File: config.mk
export PLATFORM = ihp-sg13g2
export DESIGN_NAME = msdap_frame_rx_flat
export DESIGN_NICKNAME = d
export VERILOG_FILES = /design/src/rtl/msdap_pkg.sv /design/src/rtl/msdap_frame_rx_if.sv /design/src/rtl/msdap_sync.sv /design/src/rtl/msdap_frame_rx.sv /design/src/flat_wrapper.sv
export SDC_FILE = /design/constraint.sdc
export NUM_CORES = 1
export LEC_CHECK = 0
export CORE_ASPECT_RATIO = 0.9
export CORE_UTILIZATION = 52
export CTS_CLUSTER_DIAMETER = 150
export DETAILED_ROUTE_END_ITERATION = 8
export DONT_BUFFER_PORTS = 1
export PLACE_DENSITY = 0.81
export SYNTH_ARGS = -nofsm -noshare
export SYNTH_HDL_FRONTEND = slang
export SYNTH_SLANG_ARGS = --single-unit
File: constraint.sdc
create_clock -name SCLK -period 2.25 [get_ports SCLK]
set_input_delay 0.45 -clock SCLK [delete_from_list [all_inputs] [get_ports SCLK]]
set_output_delay 0.45 -clock SCLK [all_outputs]
set_load 0.005 [all_outputs]
File: src/rtl/msdap_pkg.sv
// Shared types and stream geometry for the MSDAP serial receive path.
package msdap_pkg;

  localparam int MSDAP_WORD_W   = 16;
  localparam int MSDAP_NUM_RJ   = 16;
  localparam int MSDAP_NUM_COEF = 512;

  typedef enum logic [1:0] {
    RJ   = 2'd0,
    COEF = 2'd1,
    DATA = 2'd2
  } word_kind_e;

  typedef enum logic {
    RX_IDLE  = 1'b0,
    RX_SHIFT = 1'b1
  } rx_state_e;

endpackage

File: src/rtl/msdap_frame_rx_if.sv
// Word bus from the serial framer to the Rj/coefficient memories and data buffer.
interface msdap_frame_rx_if
  import msdap_pkg::*;
  #(parameter int WORD_W = MSDAP_WORD_W);

  logic [WORD_W-1:0] WordL;
  logic [WORD_W-1:0] WordR;
  logic              WordValid;
  word_kind_e        WordKind;
  logic [9:0]        WordIdx;
  logic              FrameErr;

  modport master (
    output WordL, WordR, WordValid, WordKind, WordIdx, FrameErr
  );

  modport slave (
    input WordL, WordR, WordValid, WordKind, WordIdx, FrameErr
  );

endinterface

File: src/rtl/msdap_sync.sv
// Multi-bit flop chain; every bit sees the same delay so related inputs stay aligned.
module msdap_sync #(
  parameter int WIDTH  = 1,
  parameter int STAGES = 2
) (
  input  logic             clk,
  input  logic             rst,
  input  logic [WIDTH-1:0] d,
  output logic [WIDTH-1:0] q
);

  logic [WIDTH-1:0] chain [STAGES];

  always_ff @(posedge clk) begin
    if (rst) begin
      for (int unsigned i = 0; i < STAGES; i++) chain[i] <= '0;
    end else begin
      chain[0] <= d;
      for (int unsigned i = 1; i < STAGES; i++) chain[i] <= chain[i-1];
    end
  end

  assign q = chain[STAGES-1];

endmodule

File: src/rtl/msdap_frame_rx.sv
// MSDAP serial front end: oversamples DCLK/Frame/InputL/InputR in the SCLK domain,
// deserializes Frame-delimited 16-bit stereo words and tags them as Rj, coefficient or data.
module msdap_frame_rx
  import msdap_pkg::*;
#(
  parameter int WORD_W      = MSDAP_WORD_W,
  parameter int NUM_RJ      = MSDAP_NUM_RJ,
  parameter int NUM_COEF    = MSDAP_NUM_COEF,
  parameter int SYNC_STAGES = 2
) (
  input  logic SCLK,
  input  logic Reset,
  input  logic Restart,
  input  logic En,
  input  logic DCLK,
  input  logic Frame,
  input  logic InputL,
  input  logic InputR,
  msdap_frame_rx_if.master wordBus
);

  localparam int CNT_W     = $clog2(WORD_W);
  localparam int TOTAL_MAX = NUM_RJ + NUM_COEF;
  localparam int TOTAL_W   = $clog2(TOTAL_MAX) + 1;

  logic [3:0] syncQ;
  logic       dclkS, frameS, inLS, inRS;
  logic       dclkD, fall;

  msdap_sync #(.WIDTH(4), .STAGES(SYNC_STAGES)) u_sync (
    .clk (SCLK),
    .rst (Reset),
    .d   ({DCLK, Frame, InputL, InputR}),
    .q   (syncQ)
  );

  assign {dclkS, frameS, inLS, inRS} = syncQ;

  always_ff @(posedge SCLK) begin
    if (Reset) dclkD <= 1'b0;
    else       dclkD <= dclkS;
  end

  assign fall = dclkD & ~dclkS;

  rx_state_e          state, stateNext;
  logic [CNT_W-1:0]   cnt;
  logic [WORD_W-1:0]  shL, shR;
  logic [TOTAL_W-1:0] total;
  logic               startBit, shiftBit, abortWord, wordDone;
  word_kind_e         kindNow;
  logic [9:0]         idxNow;

  always_ff @(posedge SCLK) begin
    if (Reset || Restart) state <= RX_IDLE;
    else                  state <= stateNext;
  end

  // cnt counts modulo WORD_W: in SHIFT, cnt==0 means all WORD_W bits are in.
  always_comb begin
    stateNext = state;
    if (!En) begin
      stateNext = RX_IDLE;
    end else begin
      case (state)
        RX_IDLE:  if (fall && frameS) stateNext = RX_SHIFT;
        RX_SHIFT: if (cnt == '0)      stateNext = RX_IDLE;
        default:  stateNext = RX_IDLE;
      endcase
    end
  end

  always_comb begin
    startBit  = 1'b0;
    shiftBit  = 1'b0;
    abortWord = 1'b0;
    wordDone  = 1'b0;
    if (En) begin
      case (state)
        RX_IDLE: startBit = fall & frameS;
        RX_SHIFT: begin
          if (cnt == '0) begin
            wordDone = 1'b1;
          end else if (fall) begin
            if (frameS) begin
              startBit  = 1'b1;
              abortWord = 1'b1;
            end else begin
              shiftBit = 1'b1;
            end
          end
        end
        default: ;
      endcase
    end
  end

  always_comb begin
    kindNow = DATA;
    idxNow  = '0;
    if (total < TOTAL_W'(NUM_RJ)) begin
      kindNow = RJ;
      idxNow  = 10'(total);
    end else if (total < TOTAL_W'(TOTAL_MAX)) begin
      kindNow = COEF;
      idxNow  = 10'(total - TOTAL_W'(NUM_RJ));
    end
  end

  always_ff @(posedge SCLK) begin
    if (Reset) begin
      cnt               <= '0;
      shL               <= '0;
      shR               <= '0;
      total             <= '0;
      wordBus.WordL     <= '0;
      wordBus.WordR     <= '0;
      wordBus.WordValid <= 1'b0;
      wordBus.WordKind  <= RJ;
      wordBus.WordIdx   <= '0;
      wordBus.FrameErr  <= 1'b0;
    end else if (Restart) begin
      cnt               <= '0;
      total             <= '0;
      wordBus.WordValid <= 1'b0;
      wordBus.FrameErr  <= 1'b0;
    end else begin
      wordBus.WordValid <= wordDone;
      wordBus.FrameErr  <= abortWord;
      if (!En) begin
        cnt <= '0;
      end else if (startBit) begin
        shL <= WORD_W'(inLS);
        shR <= WORD_W'(inRS);
        cnt <= CNT_W'(1);
      end else if (shiftBit) begin
        shL <= {shL[WORD_W-2:0], inLS};
        shR <= {shR[WORD_W-2:0], inRS};
        cnt <= cnt + CNT_W'(1);
      end else if (wordDone) begin
        wordBus.WordL    <= shL;
        wordBus.WordR    <= shR;
        wordBus.WordKind <= kindNow;
        wordBus.WordIdx  <= idxNow;
        if (total != TOTAL_W'(TOTAL_MAX)) total <= total + TOTAL_W'(1);
      end
    end
  end

endmodule

File: src/flat_wrapper.sv
// flat-port wrapper written by rule: the top's interface ports become plain ports
module msdap_frame_rx_flat import msdap_pkg::*;
#(
  parameter int WORD_W      = MSDAP_WORD_W,
  parameter int NUM_RJ      = MSDAP_NUM_RJ,
  parameter int NUM_COEF    = MSDAP_NUM_COEF,
  parameter int SYNC_STAGES = 2
)
  (SCLK, Reset, Restart, En, DCLK, Frame, InputL, InputR, wordBus_WordL, wordBus_WordR, wordBus_WordValid, wordBus_WordKind, wordBus_WordIdx, wordBus_FrameErr);
  msdap_frame_rx_if #(.WORD_W(WORD_W)) wordBus_i ();
  input  logic SCLK;
  input  logic Reset;
  input  logic Restart;
  input  logic En;
  input  logic DCLK;
  input  logic Frame;
  input  logic InputL;
  input  logic InputR;
  output wire logic [$bits(wordBus_i.WordL)-1:0] wordBus_WordL;
  output wire logic [$bits(wordBus_i.WordR)-1:0] wordBus_WordR;
  output wire logic [$bits(wordBus_i.WordValid)-1:0] wordBus_WordValid;
  output wire logic [$bits(wordBus_i.WordKind)-1:0] wordBus_WordKind;
  output wire logic [$bits(wordBus_i.WordIdx)-1:0] wordBus_WordIdx;
  output wire logic [$bits(wordBus_i.FrameErr)-1:0] wordBus_FrameErr;
  assign wordBus_WordL = wordBus_i.WordL;
  assign wordBus_WordR = wordBus_i.WordR;
  assign wordBus_WordValid = wordBus_i.WordValid;
  assign wordBus_WordKind = wordBus_i.WordKind;
  assign wordBus_WordIdx = wordBus_i.WordIdx;
  assign wordBus_FrameErr = wordBus_i.FrameErr;
  msdap_frame_rx #(.WORD_W(WORD_W), .NUM_RJ(NUM_RJ), .NUM_COEF(NUM_COEF), .SYNC_STAGES(SYNC_STAGES)) u_core (.SCLK(SCLK), .Reset(Reset), .Restart(Restart), .En(En), .DCLK(DCLK), .Frame(Frame), .InputL(InputL), .InputR(InputR), .wordBus(wordBus_i));
endmodule
## Word level (Yosys, flattened, before mapping)

Memory sizes are Yosys's and may differ from the RTL's.
Index checks and enable logic that the tools add are counted.

| word-level totals | value |
|---|---|
| register bits | 95 |
| bits in writable memories | 8 |
| input bits | 8 |
| memories | 1 |

| cells by class | value |
|---|---|
| add/sub/neg operators | 3 |
| $lt $le $gt $ge | 2 |
| equality and inequality tests | 1 |
| multiplexer cells | 31 |
| bitwise logic cells | 10 |
| reduce and logical (&&, ||, !) cells | 12 |

Memories:

| name | words | bits a word | read ports | clocked after Yosys merged registers in | write ports | line | text |
|---|---|---|---|---|---|---|---|
| u_core.u_sync.chain | 2 | 4 | 2 | 0 | 2 | msdap_sync.sv:12 | `logic [WIDTH-1:0] chain [STAGES];` |

Operator list:

| operator | number |
|---|---|
| $mux 16 | 4 |
| $mux 10 | 2 |
| $mux 1 | 19 |
| $add 11x1->11 const B | 1 |
| $lt 11x10->1 const B | 1 |
| $lt 11x5->1 const B | 1 |
| $ne 11x10->1 const B | 1 |
| $reduce_and 5->1 | 2 |
| $sub 10x5->10 const B | 1 |
| $mux 4 | 2 |
| $reduce_or 4->1 | 2 |
| $not 1->1 | 6 |
| $add 4x1->4 const B | 1 |
| $logic_not 4->1 | 1 |
| $mux 2 | 2 |
| $pmux 1 s2 | 2 |
| $reduce_or 2->1 | 2 |
| $reduce_and 3->1 | 1 |
| $reduce_or 3->1 | 1 |
| $and 1x1->1 | 2 |
| $or 1x1->1 | 2 |
| $reduce_bool 2->1 | 1 |
| $logic_and 1x1->1 | 1 |
| $logic_or 1x1->1 | 1 |

## Logic depth before layout (Yosys ltp)

Gate-level depths: netlist of the first run.
An unclocked memory read counts as a cell.

| logic depth | value |
|---|---|
| word-level depth | 9 |
| gate-level depth with buffers | 6 |
| mapped depth without buffers | 4 |

## Hierarchy

From an unflattened synthesis of the first run, not the netlist that was laid out.

| second synthesis, totals | value |
|---|---|
| cell total of the unflattened synthesis | 509 |
| area total of the unflattened synthesis | 9003.1 µm² |

Modules (own cells, without submodules):

| module | instances | cells an instance | area each (µm²) |
|---|---|---|---|
| msdap_frame_rx | 1 | 488 | 8502.3 |
| msdap_sync | 1 | 21 | 500.8 |

## Least setup slack after synthesis of the first run

Ideal clock, no wire load.

| path | value |
|---|---|
| path kind | input to register |
| from | in Reset |
| to | reg u_core.wordBus.WordL[10] (netlist name) |
| arrival | 1.226 ns |
| slack | 0.894 ns |
| stages on the path | 6 |
| buffers on the path | 2 |
| cell sequence | buf_1 > nor2_1 > and2_1 > nand2_1 > buf_1 > a22oi_1 |

RTL lines:

| element | line | text |
|---|---|---|
| from (decl) | flat_wrapper.sv:12 | `input logic Reset;` |

## Worst setup path in the final report of the first run

| path | value |
|---|---|
| from | reg u_core.cnt[0] |
| to | reg u_core.wordBus.WordR[7] (netlist name) |

| between the ends | value |
|---|---|
| word-level cells in the longest chain between the ends | 6 |

Ends and longest elaborated chain:

| element | line | text |
|---|---|---|
| from (decl) | msdap_frame_rx.sv:47 | `logic [CNT_W-1:0] cnt;` |
| from (signal assigned) | msdap_frame_rx.sv:139 | `cnt <= cnt + CNT_W'(1);` |
| $logic_not 4->1 (*) | msdap_frame_rx.sv:82 | `if (cnt == '0) begin` |
| $mux 1 (on tied branches) | - |  |
| $pmux 1 s2 / $mux 1 (equally long branches) | msdap_frame_rx.sv:79 | `case (state)` |
| $mux 1 | msdap_frame_rx.sv:78 | `if (En) begin` |
| $not 1->1 (no source line) | - |  |
| $reduce_and 5->1 (no source line) (*) | - |  |

Every way passes the cells marked *; elsewhere a longest branch is shown, timed or not.
A chain may end at the register's enable or synchronous reset.

==> results.md, run 1 <==
* XOR/XNOR Fraction of Synth Area at 1.82%
* DRT iter0 DRCs at 207
* Die area at 25300 sq um
* CTS Buf Count at 17
* Design Area, Final at 9170 sq um
* Final Routed Wirelength at 13.0 mm
* Initial Util at 54.2%
* Standard-cell rows at 30
* Critical path launch point type: flip-flop
* Pleak at 389 nW
* CORE AREA at 14800 sq um
* Sw Ratio at 13.9%
* Clk buf depth at 2
* Synthesized flop and latch total at 102
* CTS tree: done
* Hold path startpoint: Reset
* Final std cells w/o fill at 568
* DRC at 0
* Post-synth cell types at 31
* Max-fanout violation count at 1
* Largest family of logic cells by synthesized area: simple AND/OR/NAND/NOR gates
* DR pass1 iterations at 4
* Placed cells at 541
* First-pass GRT wire length at 21.1 mm
* Clk slew on worst S/H paths at 0.04 ns
* HP Class: in2reg
* Comb power frac at 1.5%
* Routed length per placed instance at 22.9 microns
* Cell Area, Placed at 8720 sq um
* Post-CTS resize count at 0
* Critical path's most frequent cell: buf_1
* Peak supply drop at 0.00250 V
* Cell chain of the critical path: or4_1 -> nor2_1 -> nand2_1 -> buf_1 -> buf_1 -> a22oi_1
* Grt total ovfl at 0
* Most frequent cells in the layout: dfrbpq_1, tiehi, inv_1, o21ai_1
* Status: complete, but fails checks
* Clock sink count at 102
* Part of the Yosys area used for sequential elements at 62.6%
* Crit path buf inv count at 2
* Crit Path Class: reg2reg
* Critical Path Max Stage Delay at 0.34 ns
* Worst Max-Slew Pin Slew at 0.397 ns
* Worst Skew at 0.00678 ns
* Synth Area per Inst at 18.3 sq um
* Mux contribution to synthesized area at 0.681%
* Clk network pwr share at 28.3%
* Worst Hold End: u_core.dclkD
* Initial antenna violation count at 0
* Worst Path Arrival at 1.84 ns
* Vias at 3193
* Failing checks: fanout limit
* Synth Warn # at 1
* Gp weighted congestion at 0.496
* Ratio of cells with drive above 1 in the final layout at 3.52%
* Top delay family on crit path: simple AND/OR/NAND/NOR gates
* Simple-Gate Fraction of Synth Area at 17.5%
* Compound-Gate Fraction of Synth Area at 11.3%
* PortBufs at 0
* R2r endpoint: u_core.wordBus.WordR[7]
* Net Switching at 486 uW
* Die width at 166 microns
* RSZ-0062 raised after global routing: no
* Vias in the first global route at 3229
* Final Max Slew Viols at 0
* Setup violations, final at 0
* Worst EP required at 2.46 ns
* Post-CTS setup buffer count at 0
* Sequential power share at 70.2%
* Die height at 153 microns
* Setup TNS at 0 ns
* Largest net degree at the start of global routing at 18
* Antenna viol nets, final at 0
* Max Freq at 614 MHz
* Final period demand of the worst path at 1.63 ns
* Number of hold buffers added after cts at 0
* Worst path slowest cell: or4_1
* Cell area after synthesis at 7990 sq um
* # diodes at 0
* Final Hold Fails at 0
* Gate Count Post-Synth at 437
* Cell depth of the worst flop-to-flop path at 6
* Root Driver: buf_4
* Worst hold stages at 1
* Post-DP HPWL at 9.83 mm
* Reg2Reg Setup Slack at 0.62 ns
* CP Capture Type: flip-flop
* GRT Total Usage at 7.25%
* Later-pin clock latency in the skew report at 0.34 ns
* PwrDens at 382 nW/um^2
* Headroom to the max-slew limit at 84.2%
* Critical path fanouts, max at 8
* Critical R2R Launch: u_core.cnt[0]
* Final net count at 568
* I/O pins at 54
* Synth-to-Final Area Change at 14.7%
* Max-cap violations at 0
* H-tree levels at 4
* Drt via density at 5.62
* Internal power at 3.02 mW
* # Taps at 0
* Fin crit share at 72.4%
## worst register-to-register path, stage by stage (launching register included)
cell      delay, ns
dfrbpq_1       0.21
or4_1          0.34
nor2_1         0.21
nand2_1        0.31
buf_1          0.19
buf_1          0.15
a22oi_1        0.10
## per-layer routing
| metal | wire [microns] | share of wire [%] | GRT usage [%] | up-vias |
|---|---|---|---|---|
| Metal2 | 7020 | 54 | 18.7 | 1395 |
| Metal5 | 4 | 0.031 | 0 | - |
| Metal4 | 307 | 2.4 | 0.163 | 2 |
| Metal3 | 5660 | 44 | 11.1 | 69 |
| Metal1 | - | - | - | 1727 |
## cell usage after synthesis
master / count / area share, %
nand3_1: 40 / 4.5
nor3_2: 1 / 0.20
nand3b_1: 8 / 1.3
o21ai_1: 50 / 5.7
a22oi_1: 32 / 4.3
nand2_1: 40 / 3.6
buf_4: 1 / 0.18
and2_1: 4 / 0.45
buf_2: 1 / 0.11
nor3_1: 7 / 0.80
tielo: 1 / 0.091
mux2_1: 3 / 0.68
a21oi_1: 8 / 0.91
or3_1: 5 / 0.80
nor4_2: 1 / 0.27
nor4_1: 5 / 0.68
a221oi_1: 1 / 0.18
or2_1: 4 / 0.45
buf_8: 1 / 0.30
buf_1: 26 / 2.4
nor2b_1: 13 / 1.5
or4_1: 2 / 0.36
tiehi: 1 / 0.091
nand4_1: 6 / 0.82
inv_1: 44 / 3.0
xor2_1: 2 / 0.36
xnor2_1: 8 / 1.5
nor2_1: 17 / 1.5
nand2b_1: 2 / 0.23
a21o_1: 1 / 0.16
dfrbpq_1: 102 / 63
## stage by stage
step	utilization [%]	total power [mW]	setup slack [ns]	hold slack, ns
finish	62.1	3.50	0.621	0.164
global route	62.1	3.60	0.539	0.140
CTS	62.1	3.52	0.639	0.153
detailed placement	59.1	2.54	0.570	0.246
global placement	59.1	2.53	0.633	0.245
floorplan	-	2.53	0.894	0.246
## power by group through the flow
| stage | Combinational [mW] | Clock (mW) | Sequential [mW] |
|---|---|---|---|
| 2_1_floorplan | 0.0430 | 0 | 2.49 |
| 6_report | 0.0539 | 0.990 | 2.46 |
| 3_5_place_dp | 0.0497 | 0 | 2.49 |
| 4_1_cts | 0.0500 | 1.01 | 2.46 |
| 3_3_place_gp | 0.0485 | 0 | 2.49 |
| 5_1_grt | 0.0619 | 1.08 | 2.46 |
## cell families (layout without fill, tap and decap cells)
| group | count (synthesis) | count (layout) |
|---|---|---|
| mux | 3 | 3 |
| xor+xnor | 10 | 10 |
| flops | 102 | 102 |
| other cells | 2 | 103 |
| compound gates | 92 | 92 |
| buf+inv | 73 | 103 |
| simple gates | 155 | 155 |
## cell type report
class / count / area, sq um
fillers: 745 / 5580
flip-flops and latches: 102 / 5000
multi-input cells: 260 / 2500
tie cells: 103 / 748
clock buffers: 17 / 392
inverters: 44 / 240
repair buffers: 32 / 234
clock inverters: 10 / 54.4
## flip-flops by register name (all words and copies together) (netlist names)
name / flops
u_core.cnt: 4
u_core.dclkD: 1
u_core.shL: 16
u_core.shR: 16
u_core.state: 1
u_core.total: 11
u_core.u_sync.chain: 8
u_core.wordBus.FrameErr: 1
u_core.wordBus.WordIdx: 9
u_core.wordBus.WordKind: 2
u_core.wordBus.WordL: 16
u_core.wordBus.WordR: 16
u_core.wordBus.WordValid: 1
## worst max-delay path by stage
stage	from	endpoint	slack [ns]	depth (start not counted)
5_1_grt	u_core.cnt[0]	u_core.wordBus.WordL[13]	0.54	6
2_1_floorplan	Reset	u_core.wordBus.WordL[10]	0.89	6
4_1_cts	u_core.cnt[0]	u_core.wordBus.WordR[5]	0.64	6
3_3_place_gp	En	u_core.shR[12]	0.63	5
3_5_place_dp	En	u_core.shR[10]	0.57	5
6_report	u_core.cnt[0]	u_core.wordBus.WordR[7]	0.62	6
Power figures use the tool's default switching activity.
==> inputs of run 2 (changes only) <==
- ABC_AREA: unset -> 1
- PLACE_DENSITY: 0.81 -> 0.84
- clock period: 2.25 -> 1.3 ns (I/O delays scaled with it)
==> run 2 against run 1 <==
Compared with the run above: the run ends with hold timing, fanout limit unresolved; worst hold slack lost 0.18 ns; cell count up 20%; synthesized cell count is 17% higher; sequential power up 73%; highest routed layer is now Metal4.
==> results.md, run 2 <==
* Design Area, Final at 10000 sq um (was 9170 sq um)
* Primary FF master, synth: dfrbpq_1 (unchanged)
* First-pass GRT wire length at 23.8 mm (was 21.1 mm)
* Compound-Gate Fraction of Synth Area at 10.4% (was 11.3%)
* Later-pin clock latency in the skew report at 0.34 ns (about the same)
* Part of the Yosys area used for sequential elements at 60.4% (was 62.6%)
* Worst Max-Slew Pin Slew at 0.201 ns (was 0.397 ns)
* Final Max Slew Viols at 0 (unchanged)
* Gate Count Post-Synth at 513 (was 437)
* Simple-Gate Fraction of Synth Area at 21.8% (was 17.5%)
* CTS tree: done (unchanged)
* Drt via density at 5.48 (was 5.62)
* # Taps at 0 (unchanged)
* PortBufs at 0 (unchanged)
* CP Capture Type: flip-flop (unchanged)
* Final Routed Wirelength at 14.6 mm (was 13.0 mm)
* Die area at 26000 sq um (was 25300 sq um)
* Headroom to the max-slew limit at 92.0% (was 84.2%)
* Peak supply drop at 0.00703 V (was 0.00250 V)
* RSZ-0062 raised after global routing: yes (was no)
* Die height at 155 microns (was 153 microns)
* Worst path slowest cell: dfrbpq_2 (was or4_1)
* Core Util, Final at 64.6% (was 62.1%)
* Synth Area per Inst at 16.1 sq um (was 18.3 sq um)
* Synthesized flop and latch total at 102 (unchanged)
* XOR/XNOR Fraction of Synth Area at 0.527% (was 1.82%)
* DR pass1 iterations at 4 (unchanged)
* Worst Path Arrival at 1.51 ns (was 1.84 ns)
* H-tree levels at 4 (unchanged)
* Max Freq at 775 MHz (was 614 MHz)
* Ratio of cells with drive above 1 in the final layout at 8.97% (was 3.52%)
* Mux contribution to synthesized area at 0% (was 0.681%)
* Root Driver: buf_4 (unchanged)
* HP Class: in2reg (unchanged)
* Crit Path Class: reg2reg (unchanged)
* Largest family of logic cells by synthesized area: simple AND/OR/NAND/NOR gates (unchanged)
* Ranking of synthesized cells by instance count: nand2_1, dfrbpq_1, nor2_1 (was dfrbpq_1, o21ai_1, inv_1)
* Fin crit share at 99.3% (was 72.4%)
* Worst Skew at 0.00479 ns (was 0.00678 ns)
* Antenna viol nets, final at 0 (unchanged)
* Critical path fanouts, max at 8 (unchanged)
* Cell taking the most area after synthesis: dfrbpq_1 (unchanged)
* Synth top area cells: dfrbpq_1, nand2_1, nor2_1 (was dfrbpq_1, o21ai_1, nand3_1)
* GRT Total Usage at 7.90% (was 7.25%)
* Synth Warn # at 1 (unchanged)
* Failing checks: hold timing, fanout limit (was fanout limit)
* Critical path launch point type: flip-flop (unchanged)
* Most frequent cells in the layout: nand2_1, tiehi, dfrbpq_1, inv_1, nor2_1 (was dfrbpq_1, tiehi, inv_1, o21ai_1)
* CORE AREA at 15500 sq um (was 14800 sq um)
* Commonest non-fill, non-tap cell in the layout: nand2_1
* Largest net degree at the start of global routing at 54 (was 18)
* Max-cap violations at 0 (unchanged)
* Vias at 3724 (was 3193)
* DRC at 0 (unchanged)
* Final Hold Fails at 31 (was 0)
* Vias in the first global route at 3742 (was 3229)
* Grt total ovfl at 0 (unchanged)
* Worst Hold Slack at -0.0137 ns (was 0.164 ns)
* Gp weighted congestion at 0.494 (was 0.496)
* Clk buf depth at 2 (unchanged)
* Setup TNS at 0 ns (unchanged)
* Synth top area share at 60.4% (was 62.6%)
* Clk slew on worst S/H paths at 0.04 ns (about the same)
* Post-synth cell types at 23 (was 31)
* Synth-to-Final Area Change at 21.3% (was 14.7%)
* Post-DP HPWL at 10.4 mm (was 9.83 mm)
* Standard-cell rows at 31 (was 30)
* Critical Path Max Stage Delay at 0.20 ns (was 0.34 ns)
* Pleak at 398 nW (was 389 nW)
* I/O pins at 54 (unchanged)
* CTS Buf Count at 17 (unchanged)
* Final period demand of the worst path at 1.29 ns (was 1.63 ns)
* Worst EP required at 1.51 ns (was 2.46 ns)
* Cell Area, Placed at 9230 sq um (was 8720 sq um)
* Most numerous cell in the Yosys netlist: nand2_1 (was dfrbpq_1)
* Status: complete, but fails checks (unchanged)
* Max-fanout violation count at 2 (was 1)
* Setup violations, final at 0 (unchanged)
* PwrDens at 606 nW/um^2 (was 382 nW/um^2)
* DRT iter0 DRCs at 298 (was 207)
* Cell area after synthesis at 8270 sq um (was 7990 sq um)
* Final net count at 680 (was 568)
* Die width at 168 microns (was 166 microns)
* # diodes at 0 (unchanged)
* Initial antenna violation count at 0 (unchanged)
* Routed length per placed instance at 21.4 microns (was 22.9 microns)
* Cell chain of the critical path: nor2_2 -> nand3_1 -> buf_2 -> nand3b_1 -> buf_2 -> buf_8 -> buf_16 -> buf_8 -> nand2_2 -> nand2_1 -> o21ai_1 -> nor2_1 (was or4_1 -> nor2_1 -> nand2_1 -> buf_1 -> buf_1 -> a22oi_1)
* Clock sink count at 102 (unchanged)
* Initial Util at 53.3% (was 54.2%)
## run 2: cell count changes after synthesis, sizes merged, moves of 6 or more
cell   before  now
nand3      40   10
nand4       6    0
nand2      40  128
nor2       17   61
o21ai      50   32
a21oi       8   23
inv        44   56
## run 2: path summary, 6_finish.rpt
path                         endpoint      startpoint  depth (start not counted)  slack, ns
max                    u_core.shL[10]   u_core.cnt[1]                         12      0.009
max reg2reg            u_core.shL[10]   u_core.cnt[1]                         12      0.009
min reg2reg  u_core.wordBus.WordL[15]  u_core.shL[15]                          2       0.30
min                     u_core.shR[1]           Reset                          1      -0.01
## run 2: per-stage QoR
stage               setup slack [ns]  instances  total power [mW]
global route                 -0.0663        680              6.24
detailed placement            -0.109        630              4.37
CTS                         -0.00865        669              6.10
global placement              0.0617        630              4.37
finish                       0.00908        680              6.08
floorplan                      0.107        614              4.37
## run 2: timing repair
item | CTS | global route
hold endpoints to repair | 35 | 10
pin swaps | 1 | 7
resized for setup | 2 | 22
gates cloned | 0 | 0
hold buffers | 9 | 1
endpoints found under the setup margin | 55 | 80
setup buffers | 3 | 10
## run 2: worst max-delay path, delay by kind of cell, from the launching register on
kind | cells | cell delay, ns
and+or+nand+nor | 6 | 0.46
buffers and inverters | 5 | 0.45
AOI/OAI and AO/OA | 1 | 0.07
DFF | 1 | 0.20
## run 2: routing by layer
| layer | GRT usage (%) | up-vias | routed length (microns) |
|---|---|---|---|
| Metal1 | - | 1947 | - |
| Metal2 | 21.1 | 1667 | 8000 |
| Metal3 | 11.7 | 110 | 6020 |
| Metal4 | 0 | 0 | 557 |
| Metal5 | 0 | - | 0 |
## run 2: logic make-up after synthesis
family,Yosys count
XOR/XNOR,3
AO/OA/AOI/OAI,88
other,2
AND/OR/NAND/NOR,233
flip-flops,102
buffers and inverters,85
## run 2: area by class of cell
class | count | area (sq um)
clock buffer | 17 | 392
sequential | 102 | 5000
tie | 103 | 748
clock inverter | 10 | 54.4
inverter | 56 | 312
fill | 741 | 5500
timing repair buffer | 68 | 771
multi-input combinational | 324 | 2750
## run 2: report_power, final
| group | internal (mW) | total, mW | switching (mW) |
|---|---|---|---|
| clock | 0.952 | 1.72 | 0.772 |
| sequential | 4.25 | 4.26 | 0.00387 |
| combinational | 0.0292 | 0.0935 | 0.0643 |
==> inputs of run 3 (changes only) <==
- CORE_UTILIZATION: 52 -> 45
- PLACE_DENSITY: 0.84 -> 0.75
==> run 3 against run 2 <==
Compared with the run above: the flow finishes with violations (fanout limit); worst setup slack better by 0.068 ns; worst hold slack better by 0.032 ns; sequential cell count unchanged; clock power up 62%; register-to-register slack better by 0.07 ns; largest cell class unchanged; largest power group unchanged.
==> results.md, run 3 (synthesis results as in run 2) <==
* Status: complete, but fails checks (unchanged)
* Failing checks: fanout limit (was hold timing, fanout limit)
* Most frequent cells in the layout: nand2_1, tiehi, dfrbpq_1, inv_1, nor2_1 (unchanged)
* Synth-to-Final Area Change at 21.8% (was 21.3%)
* Critical path launch point type: flip-flop (unchanged)
* CORE AREA at 17800 sq um (was 15500 sq um)
* RSZ-0062 raised after global routing: yes (unchanged)
* Worst Path Arrival at 1.40 ns (was 1.51 ns)
* Grt total ovfl at 0 (unchanged)
* Crit Path Class: reg2reg (unchanged)
* First-pass GRT wire length at 21.7 mm (was 23.8 mm)
* Final period demand of the worst path at 1.22 ns (was 1.29 ns)
* HP Class: in2reg (unchanged)
* Final Hold Fails at 0 (was 31)
* CTS Buf Count at 17 (unchanged)
* Post-DP HPWL at 9.96 mm (was 10.4 mm)
* Number of hold buffers added after cts at 0 (was 9)
* Clk slew on worst S/H paths at 0.03 ns (was 0.04 ns)
* Die area at 29100 sq um (was 26000 sq um)
* Peak supply drop at 0.0157 V (was 0.00703 V)
* # Taps at 0 (unchanged)
* Max Freq at 818 MHz (was 775 MHz)
* Headroom to the max-slew limit at 91.8% (was 92.0%)
* Final std cells w/o fill at 662 (was 680)
* Worst Skew at 0.00591 ns (was 0.00479 ns)
* Final Max Slew Viols at 0 (unchanged)
* Core Util, Final at 56.6% (was 64.6%)
* Placed cells at 632 (was 630)
* CTS tree: done (unchanged)
* Setup violations, final at 0 (unchanged)
* Ratio of cells with drive above 1 in the final layout at 7.55% (was 8.97%)
* Drt via density at 5.33 (was 5.48)
* Gp weighted congestion at 0.480 (was 0.494)
* DRT iter0 DRCs at 216 (was 298)
* Clk buf depth at 2 (unchanged)
* Critical path fanouts, max at 8 (unchanged)
* Initial Util at 46.5% (was 53.3%)
* Vias at 3527 (was 3724)
* PortBufs at 0 (unchanged)
* Final net count at 662 (was 680)
* Worst Max-Slew Pin Slew at 0.207 ns (was 0.201 ns)
* Antenna viol nets, final at 0 (unchanged)
* Worst EP required at 1.48 ns (was 1.51 ns)
* Root Driver: buf_8 (was buf_4)
* Pleak at 529 nW (was 398 nW)
* DR pass1 iterations at 4 (unchanged)
* Initial antenna violation count at 0 (unchanged)
* GRT Total Usage at 6.56% (was 7.90%)
* Largest net degree at the start of global routing at 54 (unchanged)
* Max-fanout violation count at 1 (was 2)
* Routed length per placed instance at 20.7 microns (was 21.4 microns)
* Clock sink count at 102 (unchanged)
* Die width at 178 microns (was 168 microns)
* CP Capture Type: flip-flop (unchanged)
* I/O pins at 54 (unchanged)
* Commonest non-fill, non-tap cell in the layout: nand2_1 (unchanged)
* # diodes at 0 (unchanged)
* Fin crit share at 94.1% (was 99.3%)
* H-tree levels at 4 (unchanged)
* Vias in the first global route at 3516 (was 3742)
* Die height at 164 microns (was 155 microns)
* Max-cap violations at 0 (unchanged)
* Cell Area, Placed at 9180 sq um (was 9230 sq um)
* DRC at 0 (unchanged)
* PwrDens at 707 nW/um^2 (was 606 nW/um^2)
* Later-pin clock latency in the skew report at 0.30 ns (was 0.34 ns)
* Design Area, Final at 10100 sq um (was 10000 sq um)
* Standard-cell rows at 33 (was 31)
* Final Routed Wirelength at 13.7 mm (was 14.6 mm)
==> run 3: metrics by stage <==
step	TNS (ns)	setup slack, ns	hold WS [ns]	power (mW)
floorplan	0	0.107	0.246	4.37
global placement	0	0.0449	0.248	4.37
detailed placement	-0.0646	-0.0319	0.249	4.37
CTS	0	0.0335	0.0200	7.17
global route	-0.0241	-0.00911	0.0201	7.29
finish	0	0.0772	0.0179	7.12
==> run 3: worst paths after layout <==
| path | start | endpoint | slack, ns | depth (start not counted) |
|---|---|---|---|---|
| worst max register to register | u_core.cnt[3] | u_core.shR[14] | 0.08 | 10 |
| worst max-delay path | u_core.cnt[3] | u_core.shR[14] | 0.08 | 10 |
| worst min-delay path | Reset | u_core.wordBus.WordIdx[6] | 0.02 | 1 |
| worst min register to register | u_core.u_sync.chain[0][1] | u_core.u_sync.chain[0][5] | 0.25 | 1 |
==> run 3: timing repair <==
action                                  in CTS  in global routing
pin swaps                                    0                  1
resized for setup                            2                 16
endpoints found under the setup margin       5                 34
setup buffers                                1                  2
==> run 3: power breakdown <==
part | total, mW | internal [mW] | switching [mW]
clock | 2.78 | 1.86 | 0.916
sequential | 4.27 | 4.26 | 0.00305
combinational | 0.0712 | 0.0143 | 0.0569
==> run 3: final cells by class <==
| type | count | area, sq um |
|---|---|---|
| Inverter | 56 | 310 |
| Fill cell | 962 | 7710 |
| Clock buffer | 17 | 749 |
| Clock inverter | 10 | 54.4 |
| Timing Repair Buffer | 50 | 486 |
| Multi-Input combinational cell | 324 | 2720 |
| Sequential cell | 102 | 5000 |
| Tie cell | 103 | 748 |
==> run 3: routing by layer <==
metal	routed length (microns)	part of all wire, %	track usage (%)
Metal2	7440	54	16.6
Metal3	5950	43	10.2
Metal4	337	2.5	0.0936
Metal5	0	0	0
==> run 3: critical path, cell delays in order (launching register included) <==
cell	delay [ns]
dfrbpq_1	0.19
nor2_1	0.06
nand3_1	0.05
buf_4	0.11
nand3b_1	0.13
a21oi_2	0.10
buf_4	0.13
buf_1	0.15
nand2_1	0.08
o21ai_1	0.06
nor2_1	0.05
